## config.mk

```make
export PLATFORM = asap7
export DESIGN_NAME = ex_mem_register
export DESIGN_NICKNAME = d
export VERILOG_FILES = /design/src/rtl/ex_mem_register_pkg.sv /design/src/rtl/ex_mem_register_fwd_compare.sv /design/src/rtl/ex_mem_register.sv
export SDC_FILE = /design/constraint.sdc
export NUM_CORES = 1
export LEC_CHECK = 0
export BUFFER_PORTS_ARGS = -buffer_cell BUFx2_ASAP7_75t_R
export CAP_MARGIN = 20
export CORE_MARGIN = 1.2
export CORE_UTILIZATION = 49
export CORNER = TC
export DETAILED_ROUTE_END_ITERATION = 12
export HOLD_SLACK_MARGIN = 3.0
export PLACE_DENSITY = 0.9
export SLEW_MARGIN = 25
export SYNTH_ARGS = -nofsm -noshare
export SYNTH_HDL_FRONTEND = slang
export SYNTH_SLANG_ARGS = --single-unit
```

## constraint.sdc

```tcl
# times in ps, capacitances in fF
create_clock -name clk -period 1010 [get_ports clk]
set_input_delay 303 -clock clk [delete_from_list [all_inputs] [get_ports clk]]
set_output_delay 303 -clock clk [all_outputs]
set_load 2 [all_outputs]
```

## src/rtl/ex_mem_register_pkg.sv

```systemverilog
`default_nettype none
// ============================================================================
// Module   : ex_mem_register_pkg
// Purpose  : Shared definitions for the EX/MEM pipeline register slice:
//            default widths, the hard-wired zero register index and the
//            MEM/WB control bundle layout {RegWrite,MemRead,MemWrite,MemtoReg}.
// Revision : 1.0 - initial release
// ============================================================================
package ex_mem_register_pkg;

    localparam int c_DATA_W_DEF     = 32;
    localparam int c_REG_ADDR_W_DEF = 5;
    localparam int c_CNT_W_DEF      = 32;

    // Register $zero: reads as 0, writes are discarded.
    localparam int c_ZERO_REG       = 0;

    // Control bundle, MSB first: {RegWrite, MemRead, MemWrite, MemtoReg}.
    typedef struct packed {
        logic reg_write;
        logic mem_read;
        logic mem_write;
        logic mem_to_reg;
    } ctrl_t;

    localparam ctrl_t c_CTRL_NOP = '{reg_write: 1'b0, mem_read: 1'b0,
                                     mem_write: 1'b0, mem_to_reg: 1'b0};

endpackage : ex_mem_register_pkg
`default_nettype wire

```

## src/rtl/ex_mem_register_fwd_compare.sv

```systemverilog
`default_nettype none
// ============================================================================
// Module   : fwd_compare
// Purpose  : One-source forwarding hit detector. Asserts hit when the
//            instruction held in MEM is real, writes a register, that
//            register is not $zero, and it matches the EX-stage source.
// Ports    : valid     in  MEM stage holds a real instruction
//            reg_write in  MEM instruction writes back
//            dst       in  MEM destination register
//            src       in  EX source register under test
//            hit       out forward MEM result to this operand
// Revision : 1.0 - initial release
// ============================================================================
module fwd_compare
    import ex_mem_register_pkg::*;
#(
    parameter int REG_ADDR_W = c_REG_ADDR_W_DEF
) (
    input  logic                  valid,
    input  logic                  reg_write,
    input  logic [REG_ADDR_W-1:0] dst,
    input  logic [REG_ADDR_W-1:0] src,
    output logic                  hit
);

    localparam logic [REG_ADDR_W-1:0] c_ZERO = REG_ADDR_W'(c_ZERO_REG);

    assign hit = valid & reg_write & (dst != c_ZERO) & (dst == src);

endmodule : fwd_compare
`default_nettype wire

```

## src/rtl/ex_mem_register.sv

```systemverilog
`default_nettype none
// ============================================================================
// Module   : ex_mem_register
// Purpose  : EX/MEM pipeline register of the 5-stage MIPS core. Captures the
//            ALU result, store data, destination and MEM/WB controls each
//            cycle, with flush (bubble) over stall (hold) over load priority,
//            valid tracking, EX->EX forwarding hit detection, a sticky
//            MemRead&MemWrite conflict flag and a loaded-instruction counter.
// Ports    : clk, reset (async, active-high)
//            Stall, Flush, ExValid              pipeline control
//            ALUresult, ReadData2, WriteReg     EX datapath inputs
//            RegWrite, MemRead, MemWrite, MemtoReg  EX control inputs
//            Rs_E, Rt_E                         live EX source registers
//            *_M outputs                        registered MEM-stage fields
//            ForwardA_M, ForwardB_M             forwarding hits
//            ConflictErr                        sticky conflict flag
//            InstrCount                         valid loads, wrapping
// Revision : 1.0 - initial release
// ============================================================================
module ex_mem_register
    import ex_mem_register_pkg::*;
#(
    parameter int DATA_W     = c_DATA_W_DEF,
    parameter int REG_ADDR_W = c_REG_ADDR_W_DEF,
    parameter int CNT_W      = c_CNT_W_DEF
) (
    input  logic                  clk,
    input  logic                  reset,
    input  logic                  Stall,
    input  logic                  Flush,
    input  logic                  ExValid,
    input  logic [DATA_W-1:0]     ALUresult,
    input  logic [DATA_W-1:0]     ReadData2,
    input  logic [REG_ADDR_W-1:0] WriteReg,
    input  logic                  RegWrite,
    input  logic                  MemRead,
    input  logic                  MemWrite,
    input  logic                  MemtoReg,
    input  logic [REG_ADDR_W-1:0] Rs_E,
    input  logic [REG_ADDR_W-1:0] Rt_E,
    output logic [DATA_W-1:0]     ALUresult_M,
    output logic [DATA_W-1:0]     WriteData_M,
    output logic [REG_ADDR_W-1:0] WriteReg_M,
    output logic                  RegWrite_M,
    output logic                  MemRead_M,
    output logic                  MemWrite_M,
    output logic                  MemtoReg_M,
    output logic                  Valid_M,
    output logic                  ForwardA_M,
    output logic                  ForwardB_M,
    output logic                  ConflictErr,
    output logic [CNT_W-1:0]      InstrCount
);

    localparam logic [REG_ADDR_W-1:0] c_ZERO = REG_ADDR_W'(c_ZERO_REG);

    logic [DATA_W-1:0]     r_alu;
    logic [DATA_W-1:0]     r_wdata;
    logic [REG_ADDR_W-1:0] r_wreg;
    ctrl_t                 r_ctrl;
    logic                  r_valid;
    logic                  r_conflict;
    logic [CNT_W-1:0]      r_count;

    ctrl_t                 w_ctrl_in;
    logic                  w_conflict_in;

    // Controls of a non-instruction are squashed so a bubble never touches
    // memory or the register file; a write to $zero is dropped here so the
    // forwarding logic and WB stage never see it.
    always_comb begin
        w_ctrl_in            = c_CTRL_NOP;
        if (ExValid) begin
            w_ctrl_in.reg_write  = RegWrite & (WriteReg != c_ZERO);
            w_ctrl_in.mem_read   = MemRead;
            w_ctrl_in.mem_write  = MemWrite;
            w_ctrl_in.mem_to_reg = MemtoReg;
        end
    end

    assign w_conflict_in = ExValid & MemRead & MemWrite;

    always_ff @(posedge clk or posedge reset) begin
        if (reset) begin
            r_alu      <= '0;
            r_wdata    <= '0;
            r_wreg     <= '0;
            r_ctrl     <= c_CTRL_NOP;
            r_valid    <= 1'b0;
            r_conflict <= 1'b0;
            r_count    <= '0;
        end else if (Flush) begin
            // Bubble: clear the whole stage; sticky flag and counter persist.
            r_alu   <= '0;
            r_wdata <= '0;
            r_wreg  <= '0;
            r_ctrl  <= c_CTRL_NOP;
            r_valid <= 1'b0;
        end else if (!Stall) begin
            // Data fields are captured regardless of ExValid.
            r_alu   <= ALUresult;
            r_wdata <= ReadData2;
            r_wreg  <= WriteReg;
            r_ctrl  <= w_ctrl_in;
            r_valid <= ExValid;
            if (w_conflict_in) begin
                r_conflict <= 1'b1;
            end
            if (ExValid) begin
                r_count <= r_count + CNT_W'(1);
            end
        end
    end

    // Forwarding looks at the live EX sources every cycle, stalled or not.
    fwd_compare #(.REG_ADDR_W(REG_ADDR_W)) u_fwd_a (
        .valid     (r_valid),
        .reg_write (r_ctrl.reg_write),
        .dst       (r_wreg),
        .src       (Rs_E),
        .hit       (ForwardA_M)
    );

    fwd_compare #(.REG_ADDR_W(REG_ADDR_W)) u_fwd_b (
        .valid     (r_valid),
        .reg_write (r_ctrl.reg_write),
        .dst       (r_wreg),
        .src       (Rt_E),
        .hit       (ForwardB_M)
    );

    assign ALUresult_M = r_alu;
    assign WriteData_M = r_wdata;
    assign WriteReg_M  = r_wreg;
    assign RegWrite_M  = r_ctrl.reg_write;
    assign MemRead_M   = r_ctrl.mem_read;
    assign MemWrite_M  = r_ctrl.mem_write;
    assign MemtoReg_M  = r_ctrl.mem_to_reg;
    assign Valid_M     = r_valid;
    assign ConflictErr = r_conflict;
    assign InstrCount  = r_count;

endmodule : ex_mem_register
`default_nettype wire

```

* After elaboration in Yosys (flattened, before gate mapping)
Index checks and enable logic that the tools add are counted.
Widths: inputs -> output; s select.
** Storage, ports and cells
- Bits in registers :: 107
- Memories kept :: 0
- Bits of input ports :: 88
- Bits in read-only memories :: 0
- Latch bits :: 0
- Word-level logic and storage cells :: 38
- Output and inout port bits :: 109
- Memory bits (writable) :: 0
** Cells by class
- Add/subtract/negate cells :: 1
- Mux-type cells :: 11
- Shift-type cells :: 0
- Bitwise logic cells :: 9
- $lt $le $gt $ge :: 0
- Eq/ne operators :: 3
- Reductions and logical operators :: 4
- Multiply operators :: 0
- Div/mod/pow operators :: 0
** Operator list (number)
- $mux 32 :: 4
- $add 32x1->32 const B :: 1
- $mux 4 :: 3
- $eq 5x5->1 :: 2
- $mux 5 :: 2
- $reduce_bool 5->1 :: 2
- $and 1x1->1 :: 7
- $reduce_and 3->1 :: 2
- $mux 1 :: 2
- $ne 2x1->1 const B :: 1
- $not 1->1 :: 2

* Depth between registers and ports, before layout
- Depth after elaboration :: 5
- Mapped depth :: 6
- Gate-level depth less buffers :: 5

* Modules after synthesis
A second synthesis with hierarchy kept.
** Unflattened totals
- Cell total of the unflattened synthesis :: 568
- Area total of the unflattened synthesis :: 79.169 sq um
** Modules (own cells, without submodules)
- ex_mem_register :: instances 1, cells each 546, area an instance 76.574 sq um, seq. area each 40.562 sq um
- fwd_compare :: instances 2, cells each 11, area an instance 1.298 sq um, seq. area each 0.000 sq um

* Least setup slack after synthesis
Ideal clock, no wire load.
- Kind :: input to output
- From :: in Rs_E[4]
- To :: out ForwardA_M
- Path buffers :: 0
- Required time :: 707.0 ps
- Stages on the path :: 3
- Setup slack :: 316.0 ps
- Data arrival time :: 391.0 ps
- Path through :: XOR2x2 -> AND3x1 -> AND4x1
** On the way
- Cells in the longest elaborated chain, start to end :: 2
** Ends and longest elaborated chain
- from (decl) :: line ex_mem_register.sv:39 : input logic [REG_ADDR_W-1:0] Rs_E,
- $eq 5x5->1 :: line ex_mem_register_fwd_compare.sv:28 : assign hit = valid & reg_write & (dst != c_ZERO) & (dst == src);
- $and 1x1->1 :: line ex_mem_register_fwd_compare.sv:28
- to (decl) :: line ex_mem_register.sv:49 : output logic ForwardA_M,
Every way passes these cells.

* Final worst setup path
Ends and elaborated chain as after synthesis.

==> results_dict.tcl <==
set metrics [dict create \
    ys_seq_area_share_pct 51.7 \
    layout.nets 940 \
    yosysUniqueCellTypes 19 \
    portBuffers 196 \
    synth_fa_ha_area_share_pct 0 \
    grt.busiest_layer "M2" \
    root_buffer "BUFx4" \
    cts_num_sinks 107 \
    clk_latency_ps 67 \
    syn_area_um2 78.5 \
    rsz0062_at_grt "false" \
    utilization_pct 64.4 \
    hpwl_um 1310 \
    vias_per_cell 6.09 \
    cellPowerDensity_nw_per_um2 2410 \
    r2r-end "InstrCount[24]" \
    synth-compound-area-share_pct 9.10 \
    pre_cts_slack_ps 280 \
    syn_inst 559 \
    io_pins 197 \
    synth-simple-area-share_pct 22.8 \
    cts_setup_buffers 0 \
    tightestPinTransition_ps 177 \
    gr-usage-all-layers_pct 9.30 \
    crit_arrival_ps 427 \
    post_cts_resized 0 \
    endpoint_kind "output port" \
    die_area_um2 227 \
    rr_worst_depth 5 \
    path_clk_slew_ps 29 \
    timing.rr.start "InstrCount[5]" \
    grt-ovfl-total 0 \
    num_vias 5779 \
    wl_per_cell_um 1.82 \
    use_m2_pct 20.8 \
    ys.flop_type "DFFASRHQNx1" \
    grt_use_m3_pct 17.2 \
    synth_top_cell_area_share_pct 51.7 \
    drv_cap 0 \
    row_count 46 \
    htreeDepth 3 \
    postRouteAntennaNets 0 \
    ys.warnings.count 1 \
    synth_top_cells_by_count "141 x AND2x2, 111 x INVx1, 107 x DFFASRHQNx1" \
    placed_cell_area_um2 98.8 \
    synth_comb_area_leader "simple AND/OR/NAND/NOR gates" \
    die_x_um 15.1 \
    hp-class "flip-flop to flip-flop" \
    synth_area_leaders "DFFASRHQNx1 52%, AND2x2 16%, AO21x1 7.9%" \
    cts_inserted_buffers 9 \
    required_ps 707 \
    async_reset_ff_share_pct 100 \
    status "finished clean" \
    r2r_slack_ps 648 \
    synth_top_cell_by_area "DFFASRHQNx1" \
    stdcell_area_um2 101 \
    maxSlewViolCount 0 \
    chipHeight_um 15.1 \
    cts_tree "built" \
    grt_pass1_wl_um 2710 \
    period_needed_ps 730 \
    grt_max_degree 74 \
    hold_viol_final 0 \
    setup_violations 0 \
    path_class "primary input to output port" \
    endpoint "ForwardA_M" \
    start_kind "primary input" \
    drc 0 \
    max_freq_mhz 1370 \
    post-route-period-util_pct 72.3 \
    first_pass_iters 4 \
    p_total_mw 0.242 \
    worstPathMaxFanout 1 \
    holdBufCountCts 0 \
    ys_ff_latch 107 \
    slew_headroom_pct 44.7 \
    syn_avg_cell_area_um2 0.140 \
    drive_gt1_share_pct 47.5 \
    synth_xor_area_share_pct 7.99 \
    finClkSkew_ps 4.60 \
    ir_drop_mv 0.914 \
    antenna_cells 0 \
    grt_pass1_vias 5466 \
    synth_most_common_cell "AND2x2" \
    coreArea_um2 156 \
    fin_setup_tns_ps 0 \
    clockBufferDepth 2 \
    routed_wl_um 1720 \
    p_leak_nw 73.6 \
    crit_start "Rs_E[4]" \
    drt_iter0_drc 133 \
    area_growth_pct 28.2 \
    gp_congestion 0.546 \
    gr-usage-m4_pct 3.47 \
    start_util_pct 50.2 \
    timing.final.ws_setup_ps 280 \
]
==> sequential cells by signal, indices dropped and copies added, names as in the netlist <==
name	cells
ALUresult_M	32
ConflictErr	1
InstrCount	32
MemRead_M	1
MemWrite_M	1
MemtoReg_M	1
RegWrite_M	1
Valid_M	1
WriteData_M	32
WriteReg_M	5
==> cell usage in the layout (no fill, tap or decap), drive strengths merged, types with 3 or more instances in the layout <==
cell       count
OR2            7
AO21          71
AND3           3
TIEHI        107
NOR2           5
XNOR2         29
DFFASRHQN    107
OR5           11
BUF          212
AO32           4
OR3           14
AND2         141
INV          115
OR4           15
XOR2          10
==> cell families after synthesis <==
group                     count (synthesis)
buffers and inverters                   135
AOI/OAI and AO/OA                        79
xor gates and xnor gates                 39
and+or+nand+nor                         198
other                                     1
DFF                                     107
==> worst min path at each step <==
stage                   to        start  cells after the start  slack [ps]
2_1_floorplan  ConflictErr  ConflictErr                      2          74
3_3_place_gp   ConflictErr  ConflictErr                      2          67
3_5_place_dp   ConflictErr  ConflictErr                      2          69
4_1_cts        ConflictErr  ConflictErr                      2          68
5_1_grt        ConflictErr  ConflictErr                      2          72
6_report       ConflictErr  ConflictErr                      2          68
==> critical path, cell delays in order <==
cell and delay, ps:
BUFx2 16, XOR2x2 32, AND3x1 24, AND4x1 29, BUFx2 22
==> cell type report <==
type | instances | area [µm²]
inverters | 111 | 4.91
clock inverters | 4 | 0.379
flip-flops and latches | 107 | 40.6
tie cells | 107 | 4.68
fillers | 811 | 55.6
clock buffers | 12 | 1.47
repair buffers | 200 | 14.6
well taps | 92 | 2.68
multi-input cells | 316 | 31.3
==> stage by stage <==
stage	std cells	hold slack (ps)
CTS	949	67.6
global placement	933	67.2
global route	949	71.8
finish	949	67.7
floorplan	665	74.4
detailed placement	933	69.0
==> metal layers <==
metal / up-vias / part of all wire (%) / wire, µm
M6: 0 / 0 / 0
M7: - / 0 / 0
M2: 3062 / 35 / 606
M1: 2194 / - / -
M3: 400 / 46 / 792
M4: 121 / 12 / 201
M5: 2 / 7.1 / 122
==> report_power, final <==
part	switching, mW	total (mW)	leakage [nW]	internal [mW]
logic	0.0326	0.0661	54.4	0.0335
clock network	0.0422	0.0713	2.32	0.0291
registers	0.00826	0.105	16.8	0.0968
total	0.0830	0.242	73.6	0.159
No activity file was read; power rests on OpenSTA's default activity.
